### config.mk
export PLATFORM = ihp-sg13g2
export DESIGN_NAME = muldiv_unit
export DESIGN_NICKNAME = d
export VERILOG_FILES = /design/src/rtl/muldiv_unit.sv
export SDC_FILE = /design/constraint.sdc
export NUM_CORES = 2
export LEC_CHECK = 0
export BUFFER_PORTS_ARGS = -buffer_cell sg13g2_buf_2
export CAP_MARGIN = 0
export CELL_PAD_IN_SITES_DETAIL_PLACEMENT = 1
export CELL_PAD_IN_SITES_GLOBAL_PLACEMENT = 2
export CORE_ASPECT_RATIO = 0.7
export CORE_MARGIN = 24
export CORE_UTILIZATION = 37
export DETAILED_ROUTE_END_ITERATION = 7
export PLACE_DENSITY = 0.84
export REMOVE_ABC_BUFFERS = 1
export SYNTH_ARGS = -nofsm -noshare
export SYNTH_HDL_FRONTEND = slang
export SYNTH_SLANG_ARGS = --single-unit
### constraint.sdc
create_clock -name clk -period 5 [get_ports clk]
set_input_delay 0.5 -clock clk [delete_from_list [all_inputs] [get_ports clk]]
set_output_delay 0.5 -clock clk [all_outputs]
set_load 0.01 [all_outputs]
### src/rtl/muldiv_unit.sv
// muldiv_unit: HI/LO multiply/divide unit for the EX stage.
// mult/multu complete at the accepting edge; div/divu run a 32-step restoring
// divider (DIV) followed by a sign-fixup cycle (FIX), stalling the pipe via busy.
// Optional feature macro MULT_PIPE_EN: registers the 64-bit product in a MUL
// state and writes HI/LO one cycle later.
module muldiv_unit (
  input  logic        clk,
  input  logic        reset,
  input  logic        op_valid,
  input  logic        is_mult,
  input  logic        is_multu,
  input  logic        is_div,
  input  logic        is_divu,
  input  logic        hi_wen,
  input  logic        lo_wen,
  input  logic [31:0] rs_data,
  input  logic [31:0] rt_data,
  input  logic        flush,
  output logic        busy,
  output logic [31:0] hi,
  output logic [31:0] lo
);

`ifdef MULT_PIPE_EN
  typedef enum logic [1:0] {StIdle, StMul, StDiv, StFix} state_e;
`else
  typedef enum logic [1:0] {StIdle, StDiv, StFix} state_e;
`endif

  state_e      r_state, w_state_next;
  logic [31:0] r_hi, w_hi_next;
  logic [31:0] r_lo, w_lo_next;
  logic [5:0]  r_cnt, w_cnt_next;
  logic [31:0] r_quo, w_quo_next;    // dividend magnitude shifting out, quotient shifting in
  logic [31:0] r_rem, w_rem_next;
  logic [31:0] r_dvsr, w_dvsr_next;
  logic        r_neg_quo, w_neg_quo_next;
  logic        r_neg_rem, w_neg_rem_next;
  logic        r_div_zero, w_div_zero_next;
`ifdef MULT_PIPE_EN
  logic [63:0] r_prod, w_prod_next;
`endif

  // Multiplier: sign- or zero-extend to 64 bits; the low 64 bits of the
  // product are exact for both signed and unsigned operands.
  logic        w_mul_signed;
  logic [63:0] w_ext_a, w_ext_b, w_prod;

  assign w_mul_signed = is_mult;
  assign w_ext_a      = {{32{w_mul_signed & rs_data[31]}}, rs_data};
  assign w_ext_b      = {{32{w_mul_signed & rt_data[31]}}, rt_data};
  assign w_prod       = w_ext_a * w_ext_b;

  // Divider operand preparation at acceptance.
  logic        w_rs_neg, w_rt_neg;
  logic [31:0] w_rs_mag, w_rt_mag;

  assign w_rs_neg = is_div & rs_data[31];
  assign w_rt_neg = is_div & rt_data[31];
  assign w_rs_mag = w_rs_neg ? (32'd0 - rs_data) : rs_data;
  assign w_rt_mag = w_rt_neg ? (32'd0 - rt_data) : rt_data;

  // One restoring-division step.
  logic [32:0] w_rem_shift;
  logic        w_ge;
  logic [31:0] w_trial;
  logic [31:0] w_rem_step;
  logic [31:0] w_quo_step;

  assign w_rem_shift = {r_rem, r_quo[31]};
  assign w_ge        = (w_rem_shift >= {1'b0, r_dvsr});
  // When w_ge holds the true difference is below 2^32, so 32 bits suffice.
  assign w_trial     = w_rem_shift[31:0] - r_dvsr;
  assign w_rem_step  = w_ge ? w_trial : w_rem_shift[31:0];
  assign w_quo_step  = {r_quo[30:0], w_ge};

  // Next-state and datapath update selection.
  always_comb begin
    w_state_next    = r_state;
    w_hi_next       = r_hi;
    w_lo_next       = r_lo;
    w_cnt_next      = r_cnt;
    w_quo_next      = r_quo;
    w_rem_next      = r_rem;
    w_dvsr_next     = r_dvsr;
    w_neg_quo_next  = r_neg_quo;
    w_neg_rem_next  = r_neg_rem;
    w_div_zero_next = r_div_zero;
`ifdef MULT_PIPE_EN
    w_prod_next     = r_prod;
`endif

    if (flush) begin
      // Flush abandons any op in flight and any op offered this cycle.
      w_state_next = StIdle;
    end else begin
      unique case (r_state)
        StIdle: begin
          if (op_valid) begin
            if (hi_wen) w_hi_next = rs_data;
            if (lo_wen) w_lo_next = rs_data;
            if (is_mult | is_multu) begin
`ifdef MULT_PIPE_EN
              w_prod_next  = w_prod;
              w_state_next = StMul;
`else
              w_hi_next = w_prod[63:32];
              w_lo_next = w_prod[31:0];
`endif
            end
            if (is_div | is_divu) begin
              w_quo_next      = w_rs_mag;
              w_rem_next      = 32'd0;
              w_dvsr_next     = w_rt_mag;
              w_neg_quo_next  = w_rs_neg ^ w_rt_neg;
              w_neg_rem_next  = w_rs_neg;
              w_div_zero_next = (rt_data == 32'd0);
              w_cnt_next      = 6'd0;
              w_state_next    = StDiv;
            end
          end
        end
`ifdef MULT_PIPE_EN
        StMul: begin
          w_hi_next    = r_prod[63:32];
          w_lo_next    = r_prod[31:0];
          w_state_next = StIdle;
        end
`endif
        StDiv: begin
          w_rem_next = w_rem_step;
          w_quo_next = w_quo_step;
          w_cnt_next = r_cnt + 6'd1;
          if (r_cnt == 6'd31) w_state_next = StFix;
        end
        StFix: begin
          // Divide-by-zero: quotient forced to all ones; remainder path
          // already reproduces rs_data after the sign fixup.
          if (r_div_zero)     w_lo_next = 32'hFFFF_FFFF;
          else if (r_neg_quo) w_lo_next = 32'd0 - r_quo;
          else                w_lo_next = r_quo;
          w_hi_next    = r_neg_rem ? (32'd0 - r_rem) : r_rem;
          w_state_next = StIdle;
        end
        default: w_state_next = StIdle;
      endcase
    end
  end

  // State and datapath registers with synchronous reset.
  always_ff @(posedge clk) begin
    if (reset) begin
      r_state    <= StIdle;
      r_hi       <= 32'd0;
      r_lo       <= 32'd0;
      r_cnt      <= 6'd0;
      r_quo      <= 32'd0;
      r_rem      <= 32'd0;
      r_dvsr     <= 32'd0;
      r_neg_quo  <= 1'b0;
      r_neg_rem  <= 1'b0;
      r_div_zero <= 1'b0;
`ifdef MULT_PIPE_EN
      r_prod     <= 64'd0;
`endif
    end else begin
      r_state    <= w_state_next;
      r_hi       <= w_hi_next;
      r_lo       <= w_lo_next;
      r_cnt      <= w_cnt_next;
      r_quo      <= w_quo_next;
      r_rem      <= w_rem_next;
      r_dvsr     <= w_dvsr_next;
      r_neg_quo  <= w_neg_quo_next;
      r_neg_rem  <= w_neg_rem_next;
      r_div_zero <= w_div_zero_next;
`ifdef MULT_PIPE_EN
      r_prod     <= w_prod_next;
`endif
    end
  end

  assign busy = (r_state != StIdle);
  assign hi   = r_hi;
  assign lo   = r_lo;

endmodule

==> flow_summary.toml <==
[clocking]
path_clk_slew_ps = 20
cts_buffers = 49
clock-sinks = 171
clockRootBuffer = "buf_16"
cts_htree_levels = 5
clock_latency_ps = 310
clockBufferDepth = 3
cts_tree = "built"
holdBufCountCts = 0

[final_layout]
nFillCells = 27200
finish.utilization = 0.470
nNetsFinal = 15200
design_area_sq_um = 156000
area_delta_synth_final_pct = 25.6
final_layout_size_suffix_gt1_frac = 0.0871

[die]
fp-row-count = 127
die-width_um = 741
die_area_sq_um = 395000
die_y_um = 533
pin_count = 139
start_util = 0.374
tapCellCount = 0
coreArea_sq_um = 332000

[drt]
route.layer.metal2.wl_um = 215000
firstDrtPassIters = 5
drc = 0
drtIter0Drc = 6364
route.metal3.wl_um = 207000
routed-wl-metal4_um = 36800
via_per_inst = 6.07
drtAntennaViolNets = 0
vias = 92000
routed_wirelength_um = 459000
post_drt_wl_per_cell_um = 30.3

[logic_synthesis]
syn-instance-count = 11500
yosysUniqueCellTypes = 40
synth_ff_type = "dfrbpq_1"
synth_common_cells = "nand2_1, xnor2_1, o21ai_1, buf_1, nor2_1"
synth_area_leaders = "xnor2_1, nand2_1, o21ai_1, dfrbpq_1, xor2_1"
syn_area_per_cell_sq_um = 10.8
syn_area_sq_um = 124000
ys_warn_count = 1
yosysMostFrequentCell = "nand2_1"
synth_top_area_share = 0.209
synth_top_area_cell = "xnor2_1"
ys_ff_latch = 171
seq_area_frac_synth = 0.0674

[placement]
dpl-instance-area_sq_um = 147000
gp_congestion = 0.514
io_buffers = 138
hpwlAfterDp_um = 381000

[status]
violations = "max-fanout violations, negative setup slack"
status = "complete, but fails checks"

[timing]
rsz0062_at_grt = "yes"
slew_headroom = 0.735
finalClockSkew_ps = 18.1
timing.fmax_mhz = 150
timing.final.crit_period_ps = 6670
tns_ps = -41700
finalWorstSetupSlack_ps = -1670
whs_ps = 293
finalCritPeriodShare = 1.33
worstMarginPinSlew_ps = 664
hold_violations = 0
setup_violations = 62
finalMaxSlewViolations = 0
drv_fanout = 1

[worst_setup_path]
critPathRequiredTime_ps = 5180
crit_fanout = 4
crit_path_start_kind = "primary input"
cp_slowest_cell = "xor2_1"
end_kind = "register"
cpPeakStageDelay_ps = 220
cpMostUsedCell = "o21ai_1"
cp.arrival_ps = 6850
worstSetupPathType = "in -> reg"
r2r_slack_ps = -120

[global_route]
grt_pass1_wl_um = 661000
first_global_vias = 89700
grt_max_degree = 17
grt.total_usage = 0.139
overflow = 0
antenna_found_initial = 13

[flow_run]
drv_cap = 0

[worst_hold_path]
hold_path.class = "reg -> reg"
-- cell usage in the layout (no fill, tap or decap), types with 80 or more instances in the layout --
cell type	count
buf_2	624
inv_1	275
o21ai_1	1134
nand2_1	1895
xor2_1	556
and2_1	279
nand2b_1	197
buf_1	3908
tiehi	171
buf_4	106
nor2_1	791
a22oi_1	275
xnor2_1	1787
buf_8	235
a21oi_1	671
nand4_1	250
or3_1	91
a21oi_2	86
and3_1	80
nor3_1	145
nand3_1	227
a221oi_1	117
nor2b_1	141
or2_1	250
a21o_1	265
dfrbpq_1	166
buf_16	88
-- stage by stage --
stage	std cells	setup WS, ps
detailed placement	14600	-2120
floorplan	10200	-1180
global placement	14600	-1760
global route	15100	-2140
CTS	15000	-1310
finish	15200	-1670
-- metal layers --
layer / part of all wire / track usage / up-vias
Metal5: 0.0029 / 0.00171 / -
Metal3: 0.45 / 0.232 / 4298
Metal1: - / - / 44700
Metal2: 0.47 / 0.316 / 42800
Metal4: 0.080 / 0.0152 / 74
-- timing repair --
item                                    in CTS  in global routing
gates resized for setup                    266                241
endpoints found under the setup margin      72                 80
pin swaps                                  328                377
hold endpoints to repair                     0                  0
setup buffers                              316                260
-- area by class of cell --
class / instances / area [sq um] / share of cell area
Multi-Input combinational cell: 9563 / 99800 / 0.640
Timing Repair Buffer: 4912 / 42900 / 0.275
Sequential cell: 171 / 8390 / 0.0537
Clock buffer: 49 / 2220 / 0.0142
Inverter: 267 / 1460 / 0.00934
Tie cell: 171 / 1240 / 0.00795
Clock inverter: 11 / 59.9 / 0.000384
Antenna cell: 6 / 32.7 / 0.000209
-- logic make-up after synthesis --
logic type,share of synthesized area
muxes,0.00599
and+or+nand+nor,0.311
buffers and inverters,0.138
xor gates and xnor gates,0.274
DFF,0.0674
other,0.0000584
AOI/OAI and AO/OA,0.204
-- worst paths after layout --
path	from	end	cells after the start
max	rs_data[7]	hi[29]$_SDFFE_PP0P_	52
min	r_rem[24]$_SDFFE_PP0P_	r_rem[24]$_SDFFE_PP0P_	2
min reg2reg	r_rem[24]$_SDFFE_PP0P_	r_rem[24]$_SDFFE_PP0P_	2
max reg2reg	r_dvsr[2]$_SDFFE_PP0P_	r_rem[20]$_SDFFE_PP0P_	41
-- worst max-delay path, delay by kind of cell --
family / cells / cell delay (ps)
buffers and inverters: 16 / 1640
AO/OA/AOI/OAI: 24 / 2960
multiplexers: 1 / 150
XOR/XNOR: 3 / 480
AND/OR/NAND/NOR: 8 / 1080
-- flip-flops by register name, indices dropped and copies added (netlist names) --
register	cells
r_neg_quo	1
r_cnt	6
r_neg_rem	1
r_div_zero	1
lo	32
hi	32
r_dvsr	32
r_quo	32
r_rem	32
r_state	2
Power is left out: the tool's default activity adds up to more than one toggle a clock period on the data nets, which glitch-free logic cannot reach.
